[src/rtl/mem_arb_pkg.sv]
// mem_arb_pkg: shared FSM state, owner encoding and width defaults for mem_arbiter
package mem_arb_pkg;
    localparam int AW_DEF = 32;
    localparam int DW_DEF = 32;
    typedef enum logic [1:0] {IDLE, BUSY_C, BUSY_D} state_t;
    typedef enum logic {OWN_CPU = 1'b0, OWN_DBG = 1'b1} owner_t;
endpackage

[src/rtl/mem_arbiter_if.sv]
// mem_arbiter_if: CPU (c_*), debug (d_*) and memory (m_*) handshake bundle
// slave: arbiter view (takes requests, returns done/rdata, drives memory strobe/owner)
// master: environment view (drives requests and memory responses)
interface mem_arbiter_if
    import mem_arb_pkg::*;
#(
    parameter int AW = AW_DEF,
    parameter int DW = DW_DEF
);
    logic          c_req;
    logic          c_we;
    logic [AW-1:0] c_addr;
    logic [DW-1:0] c_wdata;
    logic          c_done;
    logic [DW-1:0] c_rdata;
    logic          d_req;
    logic          d_we;
    logic [AW-1:0] d_addr;
    logic [DW-1:0] d_wdata;
    logic          d_done;
    logic [DW-1:0] d_rdata;
    logic          m_req;
    logic          m_we;
    logic [AW-1:0] m_addr;
    logic [DW-1:0] m_wdata;
    logic [DW-1:0] m_rdata;
    logic          m_ack;
    logic          owner;
    modport slave (
        input  c_req, c_we, c_addr, c_wdata,
        output c_done, c_rdata,
        input  d_req, d_we, d_addr, d_wdata,
        output d_done, d_rdata,
        output m_req, m_we, m_addr, m_wdata, owner,
        input  m_rdata, m_ack
    );
    modport master (
        output c_req, c_we, c_addr, c_wdata,
        input  c_done, c_rdata,
        output d_req, d_we, d_addr, d_wdata,
        input  d_done, d_rdata,
        input  m_req, m_we, m_addr, m_wdata, owner,
        output m_rdata, m_ack
    );
endinterface

[src/rtl/mem_arbiter.sv]
// mem_arbiter: round-robin arbiter sharing one memory port between a CPU and a debug requester
// Ports: clk; reset_n (async, active-low); bus (mem_arbiter_if.slave): c_*/d_* requester
// handshakes with one-cycle done pulses and registered rdata, m_* memory access, owner grant.
module mem_arbiter
    import mem_arb_pkg::*;
#(
    parameter int AW = AW_DEF,
    parameter int DW = DW_DEF
) (
    input  logic         clk,
    input  logic         reset_n,
    mem_arbiter_if.slave bus
);
    state_t        state_q;
    owner_t        owner_q;
    owner_t        last_q;
    logic          m_req_q;
    logic          m_we_q;
    logic          c_done_q;
    logic          d_done_q;
    logic [AW-1:0] m_addr_q;
    logic [DW-1:0] m_wdata_q;
    logic [DW-1:0] c_rdata_q;
    logic [DW-1:0] d_rdata_q;
    logic          c_elig;
    logic          d_elig;
    logic          gnt_dbg;

    // A request still held during its own done cycle is the finished one, not a new one.
    always_comb begin
        c_elig  = bus.c_req && !c_done_q;
        d_elig  = bus.d_req && !d_done_q;
        gnt_dbg = d_elig && (!c_elig || last_q == OWN_CPU);
    end

    always_ff @(posedge clk or negedge reset_n) begin
        if (!reset_n) begin
            state_q   <= IDLE;
            owner_q   <= OWN_CPU;
            last_q    <= OWN_DBG;
            m_req_q   <= 1'b0;
            m_we_q    <= 1'b0;
            c_done_q  <= 1'b0;
            d_done_q  <= 1'b0;
            m_addr_q  <= '0;
            m_wdata_q <= '0;
            c_rdata_q <= '0;
            d_rdata_q <= '0;
        end else begin
            c_done_q <= 1'b0;
            d_done_q <= 1'b0;
            case (state_q)
                IDLE: begin
                    if (c_elig || d_elig) begin
                        state_q   <= gnt_dbg ? BUSY_D : BUSY_C;
                        owner_q   <= gnt_dbg ? OWN_DBG : OWN_CPU;
                        m_req_q   <= 1'b1;
                        m_we_q    <= gnt_dbg ? bus.d_we : bus.c_we;
                        m_addr_q  <= gnt_dbg ? bus.d_addr : bus.c_addr;
                        m_wdata_q <= gnt_dbg ? bus.d_wdata : bus.c_wdata;
                    end
                end
                BUSY_C, BUSY_D: begin
                    if (bus.m_ack) begin
                        state_q  <= IDLE;
                        m_req_q  <= 1'b0;
                        m_we_q   <= 1'b0;
                        last_q   <= owner_q;
                        c_done_q <= state_q == BUSY_C;
                        d_done_q <= state_q == BUSY_D;
                        if (!m_we_q && state_q == BUSY_C) c_rdata_q <= bus.m_rdata;
                        if (!m_we_q && state_q == BUSY_D) d_rdata_q <= bus.m_rdata;
                    end
                end
                default: state_q <= IDLE;
            endcase
        end
    end

    assign bus.m_req   = m_req_q;
    assign bus.m_we    = m_we_q;
    assign bus.m_addr  = m_addr_q;
    assign bus.m_wdata = m_wdata_q;
    assign bus.owner   = owner_q;
    assign bus.c_done  = c_done_q;
    assign bus.d_done  = d_done_q;
    assign bus.c_rdata = c_rdata_q;
    assign bus.d_rdata = d_rdata_q;
endmodule

[src/flat_wrapper.sv]
// flat-port wrapper written by rule: the top's interface ports become plain ports
module mem_arbiter_flat import mem_arb_pkg::*;
#(
    parameter int AW = AW_DEF,
    parameter int DW = DW_DEF
)
  (clk, reset_n, bus_c_req, bus_c_we, bus_c_addr, bus_c_wdata, bus_c_done, bus_c_rdata, bus_d_req, bus_d_we, bus_d_addr, bus_d_wdata, bus_d_done, bus_d_rdata, bus_m_req, bus_m_we, bus_m_addr, bus_m_wdata, bus_owner, bus_m_rdata, bus_m_ack);
  mem_arbiter_if #(.AW(AW), .DW(DW)) bus_i ();
  input  logic clk;
  input  logic reset_n;
  input wire logic [$bits(bus_i.c_req)-1:0] bus_c_req;
  input wire logic [$bits(bus_i.c_we)-1:0] bus_c_we;
  input wire logic [$bits(bus_i.c_addr)-1:0] bus_c_addr;
  input wire logic [$bits(bus_i.c_wdata)-1:0] bus_c_wdata;
  output wire logic [$bits(bus_i.c_done)-1:0] bus_c_done;
  output wire logic [$bits(bus_i.c_rdata)-1:0] bus_c_rdata;
  input wire logic [$bits(bus_i.d_req)-1:0] bus_d_req;
  input wire logic [$bits(bus_i.d_we)-1:0] bus_d_we;
  input wire logic [$bits(bus_i.d_addr)-1:0] bus_d_addr;
  input wire logic [$bits(bus_i.d_wdata)-1:0] bus_d_wdata;
  output wire logic [$bits(bus_i.d_done)-1:0] bus_d_done;
  output wire logic [$bits(bus_i.d_rdata)-1:0] bus_d_rdata;
  output wire logic [$bits(bus_i.m_req)-1:0] bus_m_req;
  output wire logic [$bits(bus_i.m_we)-1:0] bus_m_we;
  output wire logic [$bits(bus_i.m_addr)-1:0] bus_m_addr;
  output wire logic [$bits(bus_i.m_wdata)-1:0] bus_m_wdata;
  output wire logic [$bits(bus_i.owner)-1:0] bus_owner;
  input wire logic [$bits(bus_i.m_rdata)-1:0] bus_m_rdata;
  input wire logic [$bits(bus_i.m_ack)-1:0] bus_m_ack;
  assign bus_i.c_req = bus_c_req;
  assign bus_i.c_we = bus_c_we;
  assign bus_i.c_addr = bus_c_addr;
  assign bus_i.c_wdata = bus_c_wdata;
  assign bus_c_done = bus_i.c_done;
  assign bus_c_rdata = bus_i.c_rdata;
  assign bus_i.d_req = bus_d_req;
  assign bus_i.d_we = bus_d_we;
  assign bus_i.d_addr = bus_d_addr;
  assign bus_i.d_wdata = bus_d_wdata;
  assign bus_d_done = bus_i.d_done;
  assign bus_d_rdata = bus_i.d_rdata;
  assign bus_m_req = bus_i.m_req;
  assign bus_m_we = bus_i.m_we;
  assign bus_m_addr = bus_i.m_addr;
  assign bus_m_wdata = bus_i.m_wdata;
  assign bus_owner = bus_i.owner;
  assign bus_i.m_rdata = bus_m_rdata;
  assign bus_i.m_ack = bus_m_ack;
  mem_arbiter #(.AW(AW), .DW(DW)) u_core (.clk(clk), .reset_n(reset_n), .bus(bus_i));
endmodule
[config.mk]
export PLATFORM = ihp-sg13g2
export DESIGN_NAME = mem_arbiter_flat
export DESIGN_NICKNAME = d
export VERILOG_FILES = /design/src/rtl/mem_arb_pkg.sv /design/src/rtl/mem_arbiter_if.sv /design/src/rtl/mem_arbiter.sv /design/src/flat_wrapper.sv
export SDC_FILE = /design/constraint.sdc
export NUM_CORES = 1
export LEC_CHECK = 0
export BUFFER_PORTS_ARGS = -buffer_cell sg13g2_buf_2
export CORE_AREA = 18 18 154 191
export CTS_CLUSTER_DIAMETER = 30
export DETAILED_ROUTE_END_ITERATION = 8
export DIE_AREA = 0 0 172 209
export GPL_TIMING_DRIVEN = 0
export PLACE_DENSITY_LB_ADDON = 0.12
export SLEW_MARGIN = 0
export SYNTH_ARGS = -nofsm -noshare
export SYNTH_HDL_FRONTEND = slang
export SYNTH_SLANG_ARGS = --single-unit
[constraint.sdc]
create_clock -name clk -period 2.88 [get_ports clk]
set_input_delay 0.576 -clock clk [delete_from_list [all_inputs] [get_ports clk]]
set_output_delay 0.576 -clock clk [all_outputs]
set_load 0.01 [all_outputs]
# Word level (Yosys, flattened, before mapping)
# Index checks and enable logic that the tools add are counted.
op_classes:
  reduce_logical: 20
  n_bitwise: 1
  muxes: 17
  n_eq_ne: 4
op_table:
  columns: ["cell", "count"]
  rows:
  - ["two-way mux 32 bit", 2]
  - ["two-way mux 1 bit", 9]
  - ["AND reduction 3 bit", 3]
  - ["two-way mux 2 bit", 3]
  - ["AND reduction 2 bit", 3]
  - ["logical AND 1 bit", 5]
  - ["logical NOT 1 bit", 4]
  - ["one-hot mux 1 bit (2 select lines)", 2]
  - ["one-hot mux 2 bit (2 select lines)", 1]
  - ["== test 2 x 1 -> 1 bit, second input constant", 1]
  - ["== test 2 bit, second input constant", 1]
  - ["logical NOT 2 bit", 1]
  - ["logical OR 1 bit", 2]
  - ["inequality test 2 x 1 -> 1 bit, second input constant", 1]
  - ["inequality test 2 bit, second input constant", 1]
  - ["nonzero test 2 bit", 1]
  - ["OR reduction 2 bit", 1]
  - ["inverter 1 bit", 1]
totals:
  out_inout_bits: 133
  inputBits: 167
  word_cells: 53
  register_bits: 136

# Longest topological paths before layout
depth:
  depth_word: 8
  ltp_mapped: 7
  mapped_depth_nobuf: 4

# Worst setup path after synthesis
# Ideal clock, no wire load.
synth_path:
  kind: "input port to flip-flop"
  from: "input port bus_c_req"
  to: "register u_core.m_wdata_q[10] (netlist: u_core.bus.m_wdata[10])"
  stages: 7
  setup_ps: 126
  arrival_ps: 1126
  setup_slack_ps: 1627
  required_time_ps: 2754
  path_buffers: 3
  cell_sequence: "nor2b_2 -> o21ai_1 -> buf_4 -> buf_16 -> buf_16 -> a21oi_2 -> a22oi_1"
synth_between:
  elab_chain_len: 5
  elab_cells_between_ends: 7
  classes_between: "mux: 1; reduce/logical: 6"
synth_rtl:
  columns: ["item", "line_no", "text"]
  rows:
  - ["start: declaration", "flat_wrapper.sv:11", "input wire logic [$bits(bus_i.c_req)-1:0] bus_c_req;"]
  - ["logical AND 1 bit *", "mem_arbiter.sv:31", "c_elig = bus.c_req && !c_done_q;"]
  - ["logical NOT 1 bit", "mem_arbiter.sv:33", "gnt_dbg = d_elig && (!c_elig || last_q == OWN_CPU);"]
  - ["logical OR 1 bit", "mem_arbiter.sv:33", null]
  - ["logical AND 1 bit", "mem_arbiter.sv:33", null]
  - ["two-way mux 32 bit", "mem_arbiter.sv:60", "m_wdata_q <= gnt_dbg ? bus.d_wdata : bus.c_wdata;"]
  - ["end signal: assignment", "mem_arbiter.sv:60", null]
  - ["end: declaration", "mem_arbiter.sv:22", "logic [DW-1:0] m_wdata_q;"]
# Every way passes the cells marked *; elsewhere a longest branch is shown, timed or not.
# A chain may end at the register's enable or synchronous reset.

# Worst setup path after layout
layout_path:
  from: "input port bus_c_req"
  to: "register u_core.m_wdata_q[27] (netlist: u_core.bus.m_wdata[27])"
# The elaborated chain is that of the path after synthesis.

==> results_dict.tcl <==
set metrics [dict create \
    status "complete, but fails checks" \
    violations "max-fanout violations" \
    drive_above_1_share_pct 47.9 \
    clk_pin_slew_ns 0.02 \
    synth_comb_area_leader "compound AO/OA/AOI/OAI gates" \
    ios 300 \
    die_x_microns 172 \
    multiInputGateArea_sq_um 3480 \
    total_power_mw 9.23 \
    drv_fanout 1 \
    ctsLongestPathBuffers 3 \
    endpoint_kind "flip-flop" \
    fmax_mhz 583 \
    vdd_drop_max_mv 8.29 \
    start_util_pct 49.4 \
    drtPass1Iterations 4 \
    critPathLaunchType "primary input" \
    worst_slew_pin_slew_ns 0.413 \
    die_h_microns 209 \
    hold_depth 2 \
    hold_path.class "flip-flop to flip-flop" \
    synth_compound_area_share_pct 12.9 \
    grt_use_total_pct 10.6 \
    grt_pass1_vias 5792 \
    final.period_utilization_pct 59.6 \
    critPathSlowestCell "buf_1" \
    seq_area_sq_um 6660 \
    htree_levels 5 \
    drc_errors 0 \
    drt_iter0_drc 267 \
    detail_route.wl_per_cell_microns 31.2 \
    layout_min_cycle_time_ns 1.72 \
    syn_area_per_cell_sq_um 21.7 \
    place_ws_ns 0.769 \
    finalSetupViolations 0 \
    antenna_left 0 \
    cts-root-buf "buf_8" \
    fin_cells 939 \
    synth-xor-area-share_pct 0 \
    synth_cell_type_count 20 \
    placed_area_sq_um 14500 \
    vias 5281 \
    cts.sinks 136 \
    grt_max_degree 17 \
    insertion_delay_ns 0.36 \
    dieArea_sq_um 35900 \
    areaGrowthSynthToFinish_pct 41.2 \
    place_inst 882 \
    cts_made_buffers 49 \
    synthSimpleGateAreaFrac_pct 7.02 \
    cts_hold_buf 0 \
    hpwlAfterDp_mm 23.8 \
    finish.instance_area_sq_um 16100 \
    nWellTaps 0 \
    gp_congestion 0.610 \
    drv_slew 0 \
    port_buffers 299 \
    path_cells "buf_2 -> nor2b_2 -> o21ai_1 -> buf_4 -> buf_16 -> buf_1 -> buf_16 -> buf_1 -> a21oi_2 -> a22oi_1" \
    antenna_cells 0 \
    cap_violations 0 \
    cts_setup_buffers 0 \
    yosysWarnings 1 \
    grt_pass1_wl_mm 42.5 \
    hold_path_end "u_core.bus.m_req$_DFFE_PN0P_" \
    ys_seq_elements 136 \
    antenna_found_initial 0 \
    skew_ns 0.00820 \
    tns_ns 0 \
    path_class "primary input to flip-flop" \
    rows 45 \
    gr-total-overflow 0 \
    synth_area_sq_um 11400 \
    hold_path_startpoint "u_core.bus.m_req$_DFFE_PN0P_" \
    rr_startpoint "u_core.bus.c_done$_DFF_PN0_" \
    nets 1100 \
    leakagePower_nw 591 \
    rsz0062_at_grt "false" \
    muxShareOfSynthArea_pct 10.7 \
    r2r-end "u_core.bus.m_addr[29]$_DFFE_PN0P_" \
    cts_resized 0 \
    crit_required_ns 3.11 \
    crit_path_max_fanout 8 \
    ys_seq_area_share_pct 58.6 \
    syn_inst 525 \
    r2r_slack_ns 1.20 \
    crit_arrival_ns 1.94 \
    final.setup.worst_slack_ns 1.16 \
    core-area_sq_um 23000 \
    p_per_area_nw_per_um2 575 \
    avgViaCountPerCell 5.62 \
    cts_tree "done" \
    wl_mm 29.3 \
    syn_nets 692 \
    slew_headroom_pct 83.5 \
    hold_viol 0 \
    fill_cells 1034 \
    r2r_cells 9 \
    slowest_delay_ns 0.32 \
]
[final cells by class]
type	count	share of cell area [%]
Timing Repair Buffer	357	19.5
Buffer	37	5.48
Clock inverter	8	0.271
Sequential cell	136	41.5
Multi-Input combinational cell	287	21.7
Clock buffer	49	9.37
Inverter	65	2.20
[synth_stat cells]
master	instances	area share [%]
buf_2	6	0.48
inv_1	65	3.1
buf_8	15	3.1
nand2_1	28	1.8
mux2_1	67	11
nor2_1	2	0.13
a21oi_1	46	3.7
buf_1	1	0.064
buf_16	8	3.2
a22oi_1	64	6.1
o21ai_1	5	0.40
buf_4	7	0.89
nor2b_1	2	0.16
nand2b_2	1	0.13
a21oi_2	21	2.7
nand2b_1	3	0.24
and2_1	4	0.32
dfrbpq_1	136	59
nand2_2	41	3.9
nor2b_2	3	0.34
[metrics by stage]
step	hold WS [ns]	utilization (%)
after detailed placement	0.283	63.0
final	0.290	69.7
after floorplan	0.272	-
after global placement	0.278	61.2
after global routing	0.305	69.7
after CTS	0.292	69.7
[worst max-delay path: cells and delay by family]
family	cells	cell delay [ns]
buffers and inverters	6	1.02
AO/OA/AOI/OAI	3	0.25
AND/OR/NAND/NOR	1	0.09
[cells by family (layout without fill, tap and decap cells)]
family                 Yosys count  count (layout)
and+or+nand+nor                 84              84
muxes                           67              67
buffers and inverters          102             516
AOI/OAI and AO/OA              136             136
DFF                            136             136
[routing by layer]
| layer | GRT usage, % | vias to the layer above | wire length (microns) |
|---|---|---|---|
| Metal5 | 0 | - | 0 |
| Metal4 | 0.485 | 0 | 776 |
| Metal3 | 16.7 | 109 | 13000 |
| Metal1 | - | 2729 | - |
| Metal2 | 26.0 | 2443 | 15600 |
[flip-flops by register name, indices dropped and copies added (netlist names)]
register            cells
u_core.bus.d_done       1
u_core.bus.m_addr      32
u_core.last_q           1
u_core.bus.m_we         1
u_core.bus.m_wdata     32
u_core.bus.m_req        1
u_core.bus.d_rdata     32
u_core.bus.c_done       1
u_core.state_q          2
u_core.bus.c_rdata     32
u_core.bus.owner        1
[cell usage in the layout (no fill, tap or decap), types with 4 or more instances in the layout]
cell type	count
buf_2	305
dfrbpq_1	136
inv_1	73
mux2_1	67
a22oi_1	64
buf_1	59
buf_8	48
a21oi_1	46
nand2_2	41
nand2_1	28
buf_16	24
a21oi_2	21
buf_4	7
o21ai_1	5
and2_1	4
[how the worst max path moves through the flow]
stage	to	start	slack, ns	cells after the start
final	u_core.bus.m_wdata[27]$_DFFE_PN0P_	bus_c_req	1.16	10
after global routing	u_core.bus.m_wdata[13]$_DFFE_PN0P_	bus_c_req	1.06	10
after CTS	u_core.bus.m_wdata[27]$_DFFE_PN0P_	bus_c_req	1.14	10
after detailed placement	u_core.bus.m_wdata[13]$_DFFE_PN0P_	bus_c_req	0.77	10
after global placement	u_core.bus.d_rdata[3]$_DFFE_PN0P_	reset_n	0.44	1
after floorplan	u_core.bus.m_wdata[10]$_DFFE_PN0P_	bus_c_req	1.63	7
[report_power, final]
part	internal (mW)	total (mW)	switching, mW
sequential	3.83	4.15	0.317
clock	1.65	2.33	0.679
combinational	1.43	2.75	1.31
total	6.92	9.23	2.31
(Power assumes the default switching activity.)
